## src/rtl/sub_serial_nbits.sv

```systemverilog
// rtl/sub_serial_nbits.sv - digit-serial subtractor d = a - b - bi with valid/ready handshakes
module sub_serial_nbits #(
    parameter int BITS  = 32,
    parameter int DIGIT = 8
) (
    input  logic            clk,
    input  logic            rst,
    input  logic            in_valid,
    output logic            in_ready,
    input  logic [BITS-1:0] a,
    input  logic [BITS-1:0] b,
    input  logic            bi,
    output logic            out_valid,
    input  logic            out_ready,
    output logic [BITS-1:0] d,
    output logic            bo,
    output logic            ov
);

    localparam int N  = BITS / DIGIT;
    localparam int KW = (N > 1) ? $clog2(N) : 1;

    typedef enum logic [1:0] {
        IDLE = 2'd0,
        RUN  = 2'd1,
        DONE = 2'd2
    } state_t;

    state_t          state;
    state_t          state_nxt;

    logic [BITS-1:0] a_r;
    logic [BITS-1:0] b_r;
    logic [BITS-1:0] a_nxt;
    logic [BITS-1:0] b_nxt;
    logic [BITS-1:0] d_nxt;
    logic            a_msb;
    logic            b_msb;
    logic            c;
    logic [KW-1:0]   k;
    logic            last;
    logic [DIGIT:0]  dsum;

    assign last = (k == KW'(N - 1));

    // One digit of a + ~b + c; the low digit of the operand registers is always the current one.
    always_comb begin
        dsum = {1'b0, a_r[DIGIT-1:0]} + {1'b0, ~b_r[DIGIT-1:0]} + {{DIGIT{1'b0}}, c};
    end

    // Operands shift down one digit per RUN cycle; results enter d from the top so that
    // after N digits the whole difference sits in place.
    generate
        if (N > 1) begin : g_multi
            assign a_nxt = a_r >> DIGIT;
            assign b_nxt = b_r >> DIGIT;
            assign d_nxt = {dsum[DIGIT-1:0], d[BITS-1:DIGIT]};
        end else begin : g_single
            assign a_nxt = a_r;
            assign b_nxt = b_r;
            assign d_nxt = dsum[DIGIT-1:0];
        end
    endgenerate

    // State register.
    always_ff @(posedge clk) begin
        if (rst) begin
            state <= IDLE;
        end else begin
            state <= state_nxt;
        end
    end

    // Next-state logic: IDLE -> RUN on accept, RUN -> DONE after last digit, DONE -> IDLE on handshake.
    always_comb begin
        state_nxt = state;
        case (state)
            IDLE:    if (in_valid)  state_nxt = RUN;
            RUN:     if (last)      state_nxt = DONE;
            DONE:    if (out_ready) state_nxt = IDLE;
            default:                state_nxt = IDLE;
        endcase
    end

    // Handshake outputs; in_ready is suppressed while reset is held.
    always_comb begin
        in_ready  = (state == IDLE) && !rst;
        out_valid = (state == DONE);
    end

    // Datapath: latch operands at accept, process one digit per RUN cycle, set flags on the last digit.
    always_ff @(posedge clk) begin
        if (rst) begin
            a_r   <= '0;
            b_r   <= '0;
            a_msb <= 1'b0;
            b_msb <= 1'b0;
            c     <= 1'b0;
            k     <= '0;
            d     <= '0;
            bo    <= 1'b0;
            ov    <= 1'b0;
        end else begin
            case (state)
                IDLE: begin
                    if (in_valid) begin
                        a_r   <= a;
                        b_r   <= b;
                        a_msb <= a[BITS-1];
                        b_msb <= b[BITS-1];
                        c     <= ~bi;
                        k     <= '0;
                    end
                end
                RUN: begin
                    a_r <= a_nxt;
                    b_r <= b_nxt;
                    d   <= d_nxt;
                    c   <= dsum[DIGIT];
                    k   <= k + 1'b1;
                    if (last) begin
                        bo <= ~dsum[DIGIT];
                        ov <= (a_msb != b_msb) && (dsum[DIGIT-1] != a_msb);
                    end
                end
                default: ;
            endcase
        end
    end

endmodule

```

## config.mk

```make
export PLATFORM = asap7
export DESIGN_NAME = sub_serial_nbits
export DESIGN_NICKNAME = d
export VERILOG_FILES = /design/src/rtl/sub_serial_nbits.sv
export SDC_FILE = /design/constraint.sdc
export NUM_CORES = 1
export LEC_CHECK = 0
export BUFFER_PORTS_ARGS = -buffer_cell BUFx2_ASAP7_75t_R
export CAP_MARGIN = 5
export CORE_MARGIN = 1
export CORE_UTILIZATION = 51
export CORNER = TC
export CTS_CLUSTER_DIAMETER = 25
export DETAILED_ROUTE_END_ITERATION = 8
export PLACE_DENSITY = 0.75
export SLEW_MARGIN = 20
export SYNTH_ARGS = -nofsm -noshare
export SYNTH_HDL_FRONTEND = slang
export SYNTH_SLANG_ARGS = --single-unit
export TNS_END_PERCENT = 20
```

## constraint.sdc

```tcl
# times in ps, capacitances in fF
create_clock -name clk -period 329 [get_ports clk]
set_input_delay 65.8 -clock clk [delete_from_list [all_inputs] [get_ports clk]]
set_output_delay 65.8 -clock clk [all_outputs]
set_load 5 [all_outputs]
```

Word level (Yosys, flattened, before mapping)

Cells that the tools add are included.

Add/subtract/negate cells: 3
Multipliers: 0
Div/mod/pow operators: 0
Order comparisons: 0
Equal/unequal tests: 8
Shift-type cells: 0
Muxes and demuxes: 12
Bitwise gates (word level): 3
Reduce and logical (&&, ||, !) cells: 9

Operators by type and width:

| operator                                                               | number |
|---|---|
| 32-bit case mux with 2 select lines                                    | 2 |
| 32-bit two-way mux                                                     | 2 |
| 8-bit by 8-bit adder with 9-bit output                                 | 1 |
| 9-bit by 1-bit adder with 9-bit output                                 | 1 |
| 2-bit two-way mux                                                      | 4 |
| 8-bit inverter                                                         | 1 |
| 2-bit case mux with 3 select lines                                     | 1 |
| 2-bit AND reduction                                                    | 3 |
| 2-bit equality test (second input constant)                            | 2 |
| 2-bit != test (second input constant)                                  | 2 |
| 2-bit case mux with 2 select lines                                     | 1 |
| 3-bit AND reduction                                                    | 1 |
| 2-bit by 1-bit adder with 2-bit output (second input constant)         | 1 |
| 2-bit by 1-bit equality test with 1-bit output (second input constant) | 1 |
| 1-bit logical AND                                                      | 2 |
| 2-bit zero test                                                        | 1 |
| 1-bit != test                                                          | 2 |
| 2-bit by 1-bit != test with 1-bit output (second input constant)       | 1 |
| 1-bit inverter                                                         | 2 |
| 1-bit case mux with 2 select lines                                     | 1 |
| 2-bit nonzero test                                                     | 1 |
| 1-bit zero test                                                        | 1 |
| 1-bit two-way mux                                                      | 1 |

Bits in registers: 105
Bits in latches: 0
RAM bits: 0
Bits in read-only memories: 0
Input port bits: 69
Output and inout port bits: 36
Logic and storage cells: 45
Memories: 0

Longest topological paths before layout

Gate-level depths: netlist of the first run.

Word-level depth: 5
Gate-level depth with buffers: 10
Gate-level depth less buffers: 10

Worst setup path before layout of the first run

OpenSTA, ideal clock, no wires.

Path type: reg2reg
Start: reg a_r[0]
End: reg c
Setup time: 17.8 ps
Arrival time: 306.4 ps
Required time: 311.2 ps
Path slack: 4.8 ps
Stages on the path, launching flop included: 10
Path buffers: 0
Clock period less this slack: 324.2 ps
Cell sequence: DFFHQNx1 FAx1 INVx1 FAx1 MAJx2 MAJx2 AO32x1 AND3x1 OA211x2 OA21x2

Longest elaborated chain between the ends: 3

Ends and longest elaborated chain:

| what                                   | RTL line | text |
|---|---|---|
| start: declaration                     | 32       | `logic [BITS-1:0] a_r;` |
| start signal: assignment               | 116      | `a_r <= a_nxt;` |
| 8-bit by 8-bit adder with 9-bit output | 48       | `dsum = {1'b0, a_r[DIGIT-1:0]} + {1'b0, ~b_r[DIGIT-1:0]} + {{DIGIT{1'b0}}, c};` |
| 9-bit by 1-bit adder with 9-bit output | 48       |  |
| 1-bit case mux with 2 select lines     | 104      | `case (state)` |
| end signal: assignment                 | 111      | `c <= ~bi;` |
| end signal: assignment                 | 119      | `c <= dsum[DIGIT];` |
| end: declaration                       | 39       | `logic c;` |

No other way between the ends.
A chain may end at the register's enable or synchronous reset.

Final worst setup path of the first run

Start: reg b_r[0]
End: reg c

Longest elaborated chain between the ends: 4

Ends and longest elaborated chain:

| what                                   | RTL line | text |
|---|---|---|
| start: declaration                     | 33       | `logic [BITS-1:0] b_r;` |
| start signal: assignment               | 117      | `b_r <= b_nxt;` |
| 8-bit inverter                         | 48       |  |
| 8-bit by 8-bit adder with 9-bit output | 48       |  |
| 9-bit by 1-bit adder with 9-bit output | 48       |  |
| 1-bit case mux with 2 select lines     | 104      |  |

No other way between the ends.

==> impl_metrics.toml, run 1 <==
[floorplan]
die_w_um = 14.00
die-area_um2 = 195.9
floorplan.initialDensity_pct = 51.78
coreArea_um2 = 141.8
dieHeight_um = 14.00
rows = 44
io-pin-count = 105

[layout]
fin_nets = 680
final_cell_mix = "104 x DFFHQNx1, 104 x BUFx2, 83 x OA211x2, 63 x INVx1, 55 x NAND2x1"
antenna_cells = 0
fin_area_um2 = 84.08
layout-drive-gt1-share_pct = 44.63
stdcell_count = 702
areaGrowthSynthToFinish_pct = 14.54

[routing]
routed_wirelength_mm = 1.379
firstDrtPassIters = 4
postRouteAntennaNets = 0
vias = 4952
routedWlPerCell_um = 1.964
drc = 0
dr.first_iter.drc_count = 129
wl_m3_um = 657
dr_wl_m4_um = 107
wl_m2_um = 550
vias_per_cell = 7.054

[synth]
ys_seq_area_share_pct = 41.71
syn_area_um2 = 73.41
synthDistinctLibCells = 29
avgSynthCellArea_um2 = 0.1398
synthTopCellsByArea = "DFFHQNx1 42%, OA211x2 13%, AOI211x1 12%"
yosysTopAreaCell = "DFFHQNx1"
ys_warn_count = 1
netlist.area_leader.share_pct = 41.71
synth_cells = 525
synth_fp_nets = 596
ys_ff_latch = 105

[power]
power-per-cell-area_mw_per_mm2 = 11100
ir_drop_mv = 3.182
p_switching_uw = 267.3
comb_power_share_pct = 25.6
leakagePower_nw = 65.48
power_frac_seq_pct = 46.9
switching_share_pct = 28.65
p_clk_share_pct = 27.5
intPower_uw = 665.6

[sta]
fin_crit_sh_pct = 102.8
slew_headroom_pct = 22.31
fmax_mhz = 2957
slew_violations = 0
hold_viol_final = 0
tns_ps = -15.32
grt_setup_unrepaired = "true"
fin_ws_ps = -9.205
hold-worst-slack_ps = 22.53
fin_skew_ps = 5.040
period_minus_slack_ps = 338.2
setup-violations-final = 2
tightest_slew_ps = 248.6

[global_routing]
grtUsagem4_pct = 3.049
grt_max_degree = 78
grt.busiest_layer = "M2"
grt_util_m2_pct = 20.00
m3_usage_pct = 16.71
track_usage_pct = 8.818
grt_pass1_vias = 4725
grt_overflow_total = 0
grt_first_pass_wirelength_mm = 2.253

[run]
drv_cap = 0

[worst_hold_path]
whs_endpoint = "state[1]"
whs_path_depth = 3
min_path_type = "in -> reg"
holdCritStartpoint = "out_ready"

[placed_design]
dpl.hpwl_um = 961
gp_congestion = 0.5477
portBuffers = 104
placed_cells = 683
place_area_um2 = 81.46

[clock_tree]
clockBufferDepth = 2
path_clk_slew_ps = 30
hold_buffers = 0
cts_tree = "built"
root_buffer = "BUFx4"
cts-htree-levels = 3
cts_num_sinks = 105
cts_buffers = 9
worst_skew_pair.late_latency_ps = 67

[critical_path]
end_kind = "flop"
path_cells = "INVx1 -> FAx1 -> INVx1 -> FAx1 -> MAJx2 -> MAJx2 -> AO32x1 -> AND3x1 -> OA211x2 -> OA21x2"
reg2regPathDepth = 10
arrival_ps = 396
r2r_setup_slack_ps = -9
cp.required_ps = 387
start_kind = "flop"
timing.rr.end = "c"
path_max_fanout = 2
max_stage_delay_ps = 60
criticalPathCategory = "reg -> reg"
critPathSlowestCell = "DFFHQNx1"
r2r_start = "b_r[0]"

[status]
violations = "setup timing"
status = "finished, violations left"
## worst max-delay path by stage
stage                start  end  cells past startpoint
floorplan           a_r[0]    c                      9
global placement    b_r[0]    c                     10
detailed placement  b_r[0]    c                     10
CTS                 a_r[0]    c                      9
global route        b_r[0]    c                     10
finish              b_r[0]    c                     10
## critical path: cells and delay by family, from the launching register on
kind            cells  cell delay (ps)
fa+ha+maj           4              123
compound gates      3               78
flops               1               60
buf+inv             2               39
simple gates        1               29
## sequential cells by signal, summed over array words and instances, names as in the netlist
| register | cells |
|---|---|
| c | 1 |
| bo | 1 |
| state | 2 |
| a_r | 32 |
| k | 2 |
| ov | 1 |
| d | 32 |
| b_r | 32 |
| b_msb | 1 |
| a_msb | 1 |
## power by group through the flow
stage | combinational [mW] | sequential (mW) | clock, mW
after detailed placement | 0.236 | 0.454 | 0
final | 0.239 | 0.438 | 0.257
after CTS | 0.237 | 0.438 | 0.259
after global routing | 0.250 | 0.440 | 0.270
after floorplan | 0.195 | 0.450 | 0
after global placement | 0.235 | 0.453 | 0
## synth_stat cells, drive strengths merged
master / instances
AO32: 1
OA21: 11
AOI211: 49
AND3: 4
AO22: 14
NAND2: 56
INV: 64
AOI21: 2
OA211: 83
NOR2: 5
AND2: 21
AO21: 31
NOR3: 1
XNOR2: 7
FA: 2
MAJ: 7
OAI21: 1
BUF: 45
OA31: 2
OR3: 6
DFFHQN: 105
OR2: 3
XOR2: 5
## through the flow
step	util (%)	power [mW]	setup WS [ps]
finish	59.31	0.9330	-9.205
global route	59.31	0.9596	-20.04
CTS	59.12	0.9343	-3.067
detailed placement	57.46	0.6902	-4.135
global placement	57.46	0.6878	1.536
floorplan	-	0.6451	4.844
## what timing repair did
action                                  in CTS  in global routing
setup buffers                                0                  3
pin swaps                                    0                  2
gates resized for setup                      2                  0
endpoints found under the setup margin       3                  4
gates cloned                                 0                  0
## layout make-up
class,count,area (µm²)
clock buffers,12,1.997
clock inverters,4,0.3208
fillers,737,57.69
inverters,64,2.814
multi-input cells,311,36.68
flip-flops and latches,105,30.63
well taps,88,2.566
repair buffers,118,9.069
## layer usage
layer  part of all wire (%)  vias up
M7                        0        -
M1                        -     1992
M5                      4.5        0
M3                       48      231
M6                        0        0
M2                       40     2662
M4                      7.8       67
## logic make-up (layout without fill, tap and decap cells)
family	count (synthesis)	in the layout	share of synthesized area (%)
AOI/OAI and AO/OA	194	194	33.82
xor gates and xnor gates	12	12	2.661
adders and majority gates	9	9	1.827
buffers and inverters	109	198	8.322
DFF	105	105	41.71
and+or+nand+nor	96	96	11.66
(Power assumes the default switching activity.)
==> run 2: changes to the inputs <==
Settings changed: ABC_AREA set to 1, CTS_CLUSTER_SIZE set to 14, RECOVER_POWER set to 100.
==> impl_metrics.toml, run 2 <==
[sta]
grt_setup_unrepaired = "false"
setup-violations-final = 0
tightest_slew_ps = 132.3
slew_headroom_pct = 58.65
hold-worst-slack_ps = 20.02
fin_crit_sh_pct = 95.80
hold_viol_final = 0
period_minus_slack_ps = 315.2
fin_skew_ps = 5.455
fmax_mhz = 3173
tns_ps = 0
slew_violations = 0

[global_routing]
grt_first_pass_wirelength_mm = 2.205
track_usage_pct = 8.646
grt_overflow_total = 0
grt_max_degree = 70
grt_pass1_vias = 4942

[layout]
fin_nets = 744
areaGrowthSynthToFinish_pct = 12.14
fin_area_um2 = 84.02
stdcell_count = 766
final_util_pct = 58.73
top_regs = "a_r (32), b_r (32), d (32)"
final_common_cell = "BUFx2"
final_cell_mix = "110 x BUFx2, 105 x DFFHQNx1, 83 x OA21x2, 70 x INVx1, 54 x AO21x1"
layout-drive-gt1-share_pct = 44.54
antenna_cells = 0

[synth]
syn_area_um2 = 74.93
yosysTopAreaCell = "DFFHQNx1"
synthTopCellsByArea = "DFFHQNx1 41%, OA21x2 11%, OA211x2 6.4%"
ys.flop_type = "DFFHQNx1"
ys_warn_count = 1
netlist.area_leader.share_pct = 40.86
avgSynthCellArea_um2 = 0.1276
ys_seq_area_share_pct = 40.86
yosysMostFrequentCell = "DFFHQNx1"
ys_ff_latch = 105
synthArstFlopShare_pct = 0
ys_top_cells_by_count = "105 x DFFHQNx1, 83 x OA21x2, 71 x INVx1, 54 x AO21x1, 48 x NAND2x1"
synth_fp_nets = 658
synthDistinctLibCells = 27
synth_cells = 587

[placed_design]
dpl.hpwl_mm = 1.036
gp_congestion = 0.5735
portBuffers = 104
placed_cells = 750
place_area_um2 = 82.54

[clock_tree]
clockBufferDepth = 2
cts-htree-levels = 3
cts_num_sinks = 105
worst_skew_pair.late_latency_ps = 68
postCtsSetupRepairBufs = 0
cts_resized = 0
cts_buffers = 9
cts_tree = "built"
path_clk_slew_ps = 31
root_buffer = "BUFx4"
hold_buffers = 0

[routing]
postRouteAntennaNets = 0
vias = 5071
drc = 0
vias_per_cell = 6.620
firstDrtPassIters = 4
dr.first_iter.drc_count = 103
routed_wirelength_mm = 1.382
routedWlPerCell_um = 1.804

[critical_path]
start_kind = "flop"
end_kind = "output port"
criticalPathCategory = "reg -> out"
path_max_fanout = 17
arrival_ps = 249
cp.required_ps = 263

[power]
p_clk_share_pct = 23.1
switching_share_pct = 30.49
p_switching_uw = 272.5
ir_drop_mv = 3.150
power_frac_seq_pct = 49.2
comb_power_share_pct = 27.7
leakagePower_nw = 71.15
power-per-cell-area_mw_per_mm2 = 10640
intPower_uw = 621.1

[floorplan]
coreArea_um2 = 143.1
floorplan.initialDensity_pct = 52.37
die_w_um = 14.12
die-area_um2 = 199.4
io-pin-count = 105
rows = 44
dieHeight_um = 14.12

[run]
drv_cap = 0

[status]
status = "finished clean"

[worst_hold_path]
min_path_type = "in -> reg"
run 2: metrics by stage:
| step | setup WS (ps) | total power [mW] |
|---|---|---|
| final | 13.83 | 0.8936 |
| after global routing | 1.590 | 0.9204 |
| after CTS | 11.12 | 0.8996 |
| after detailed placement | 43.94 | 0.7055 |
| after global placement | 46.41 | 0.7026 |
| after floorplan | 56.85 | 0.6682 |
run 2: per-layer routing:
layer | part of all wire [%] | vias to the layer above | wire, µm | GRT usage (%)
M2 | 38 | 2712 | 524 | 17.98
M7 | 0 | - | 0 | 0
M5 | 3.5 | 0 | 48 | 2.344
M3 | 50 | 199 | 690 | 17.85
M6 | 0 | 0 | 0 | 0
M1 | - | 2109 | - | -
M4 | 8.5 | 51 | 118 | 3.905
run 2: area by class of cell:
type / instances / area, µm²
Tap cell: 88 / 2.566
Clock buffer: 13 / 1.473
Clock inverter: 3 / 0.2479
Timing Repair Buffer: 118 / 8.952
Sequential cell: 105 / 30.62
Fill cell: 769 / 59.03
Multi-Input combinational cell: 362 / 36.68
Inverter: 77 / 3.485
run 2: logic make-up (layout without fill, tap and decap cells):
logic type      count (synthesis)  after routing  synth area share (%)
compound gates                213            213                 29.79
simple gates                  133            133                 15.70
buf+inv                       120            211                 10.18
flops                         105            105                 40.86
xor+xnor                       12             12                 2.569
fa+ha+maj                       4              4                0.8951
run 2: worst max-delay path, stage by stage, from the launching register on:
cell and delay (ps):
DFFHQNx1 81, INVx3 15, BUFx3 35, NOR2x1 19
BUFx2 32
run 2: power by group through the flow:
stage	sequential, mW	clock, mW	combinational, mW
floorplan	0.453	0	0.215
global placement	0.455	0	0.247
detailed placement	0.456	0	0.250
CTS	0.440	0.209	0.251
global route	0.441	0.219	0.260
finish	0.440	0.207	0.247
run 2: final timing paths:
kind | start | cells past startpoint | slack (ps) | endpoint
max | state[0] | 4 | 14 | out_valid
min | bi | 4 | 20 | c
max reg2reg | state[0] | 6 | 15 | a_r[10]
min reg2reg | ov | 2 | 65 | ov
==> run 3: changes to the inputs <==
Settings changed: BUFFER_PORTS_ARGS -buffer_cell BUFx2_ASAP7_75t_R to -buffer_cell BUFx4_ASAP7_75t_R.
==> impl_metrics.toml, run 3 (synthesis gave the netlist of run 2 again) <==
[clock_tree]
cts_buffers = 9
hold_buffers = 0
cts_num_sinks = 105
root_buffer = "BUFx4"
path_clk_slew_ps = 31
cts_tree = "built"
cts-htree-levels = 3
worst_skew_pair.late_latency_ps = 67
clockBufferDepth = 2

[layout]
areaGrowthSynthToFinish_pct = 17.26
final_common_cell = "BUFx4"
antenna_cells = 0
final_cell_mix = "113 x BUFx4, 104 x DFFHQNx1, 83 x OA21x2, 70 x INVx1, 54 x AO21x1"
layout-drive-gt1-share_pct = 44.54
top_regs = "a_r (32), b_r (32), d (32)"
fin_nets = 744

[global_routing]
grt_pass1_vias = 4896
grt_first_pass_wirelength_mm = 2.252
grt_overflow_total = 0
track_usage_pct = 8.834
grt_max_degree = 70

[sta]
tightest_slew_ps = 122.1
fin_skew_ps = 4.895
period_minus_slack_ps = 310.2
slew_violations = 0
slew_headroom_pct = 61.84
fin_ws_ps = 18.77
tns_ps = 0
fmax_mhz = 3223
fin_crit_sh_pct = 94.30
setup-violations-final = 0
hold_viol_final = 0
grt_setup_unrepaired = "false"

[power]
ir_drop_mv = 2.927
power-per-cell-area_mw_per_mm2 = 10730
leakagePower_nw = 78.57

[placed_design]
portBuffers = 104
dpl.hpwl_mm = 1.051
gp_congestion = 0.5662
pre_cts_ws_ps = 46.96

[floorplan]
floorplan.initialDensity_pct = 52.37
io-pin-count = 105
rows = 44
coreArea_um2 = 143.1
die_w_um = 14.12
dieHeight_um = 14.12
die-area_um2 = 199.4

[worst_hold_path]
whs_path_depth = 4
whs_endpoint = "c"
holdCritStartpoint = "bi"
min_path_type = "in -> reg"

[critical_path]
path_max_fanout = 20
reg2regPathDepth = 6
r2r_setup_slack_ps = 22
timing.rr.end = "b_r[18]"
arrival_ps = 244
criticalPathCategory = "reg -> out"
start_kind = "flop"
end_kind = "output port"
cp.required_ps = 263
r2r_start = "state[1]"
crit_start = "state[1]"

[routing]
vias_per_cell = 6.662
routed_wirelength_mm = 1.382
vias = 5103
routedWlPerCell_um = 1.804
postRouteAntennaNets = 0
dr.first_iter.drc_count = 112
firstDrtPassIters = 3
drc = 0

[status]
status = "finished clean"

[run]
drv_cap = 0
run 3: repair_timing:
action / CTS / global route
resized for setup: 0 / 1
setup buffers: 0 / 1
endpoints found under the setup margin: 0 / 1
run 3: through the flow:
step                std cells  cell area, µm²  util [%]  power [mW]  hold WS, ps
global placement          749           85.60     59.83      0.7184        66.62
floorplan                 587           74.93         -      0.6682        64.31
global route              766           87.86     61.41      0.9695        22.72
CTS                       765           87.90     61.45      0.9474        25.69
finish                    766           87.86     61.41      0.9424        26.53
detailed placement        749           85.60     59.83      0.7210        67.89
run 3: worst max-delay path by stage:
stage                      to  slack [ps]  depth (start not counted)
finish              out_valid          19                          3
global placement        d[30]          51                          9
floorplan               d[30]          57                          9
CTS                 out_valid           5                          4
global route          b_r[23]           7                          6
detailed placement      d[30]          47                          9
run 3: layout make-up:
| type | count | area (µm²) |
|---|---|---|
| Timing Repair Buffer | 118 | 12.25 |
| Tap cell | 88 | 2.566 |
| Fill cell | 808 | 55.20 |
| Clock buffer | 12 | 1.764 |
| Clock inverter | 4 | 0.5395 |
| Inverter | 77 | 3.485 |
| Multi-Input combinational cell | 362 | 36.63 |
| Sequential cell | 105 | 30.63 |
run 3: metal layers:
layer  track usage [%]  wire (µm)
M7                   0          0
M6                   0          0
M5               3.231         58
M4               3.096        114
M3               18.02        679
M2               18.70        530
run 3: report_power, final:
part / internal, mW / leakage, nW / switching [mW]
sequential: 0.418 / 23.7 / 0.0210
clock: 0.111 / 2.78 / 0.128
combinational: 0.136 / 52.1 / 0.128
run 3: worst max-delay path: stages, from the launching register on:
cell	delay, ps
DFFHQNx1	58
BUFx2	49
NOR2x1	29
BUFx4	38
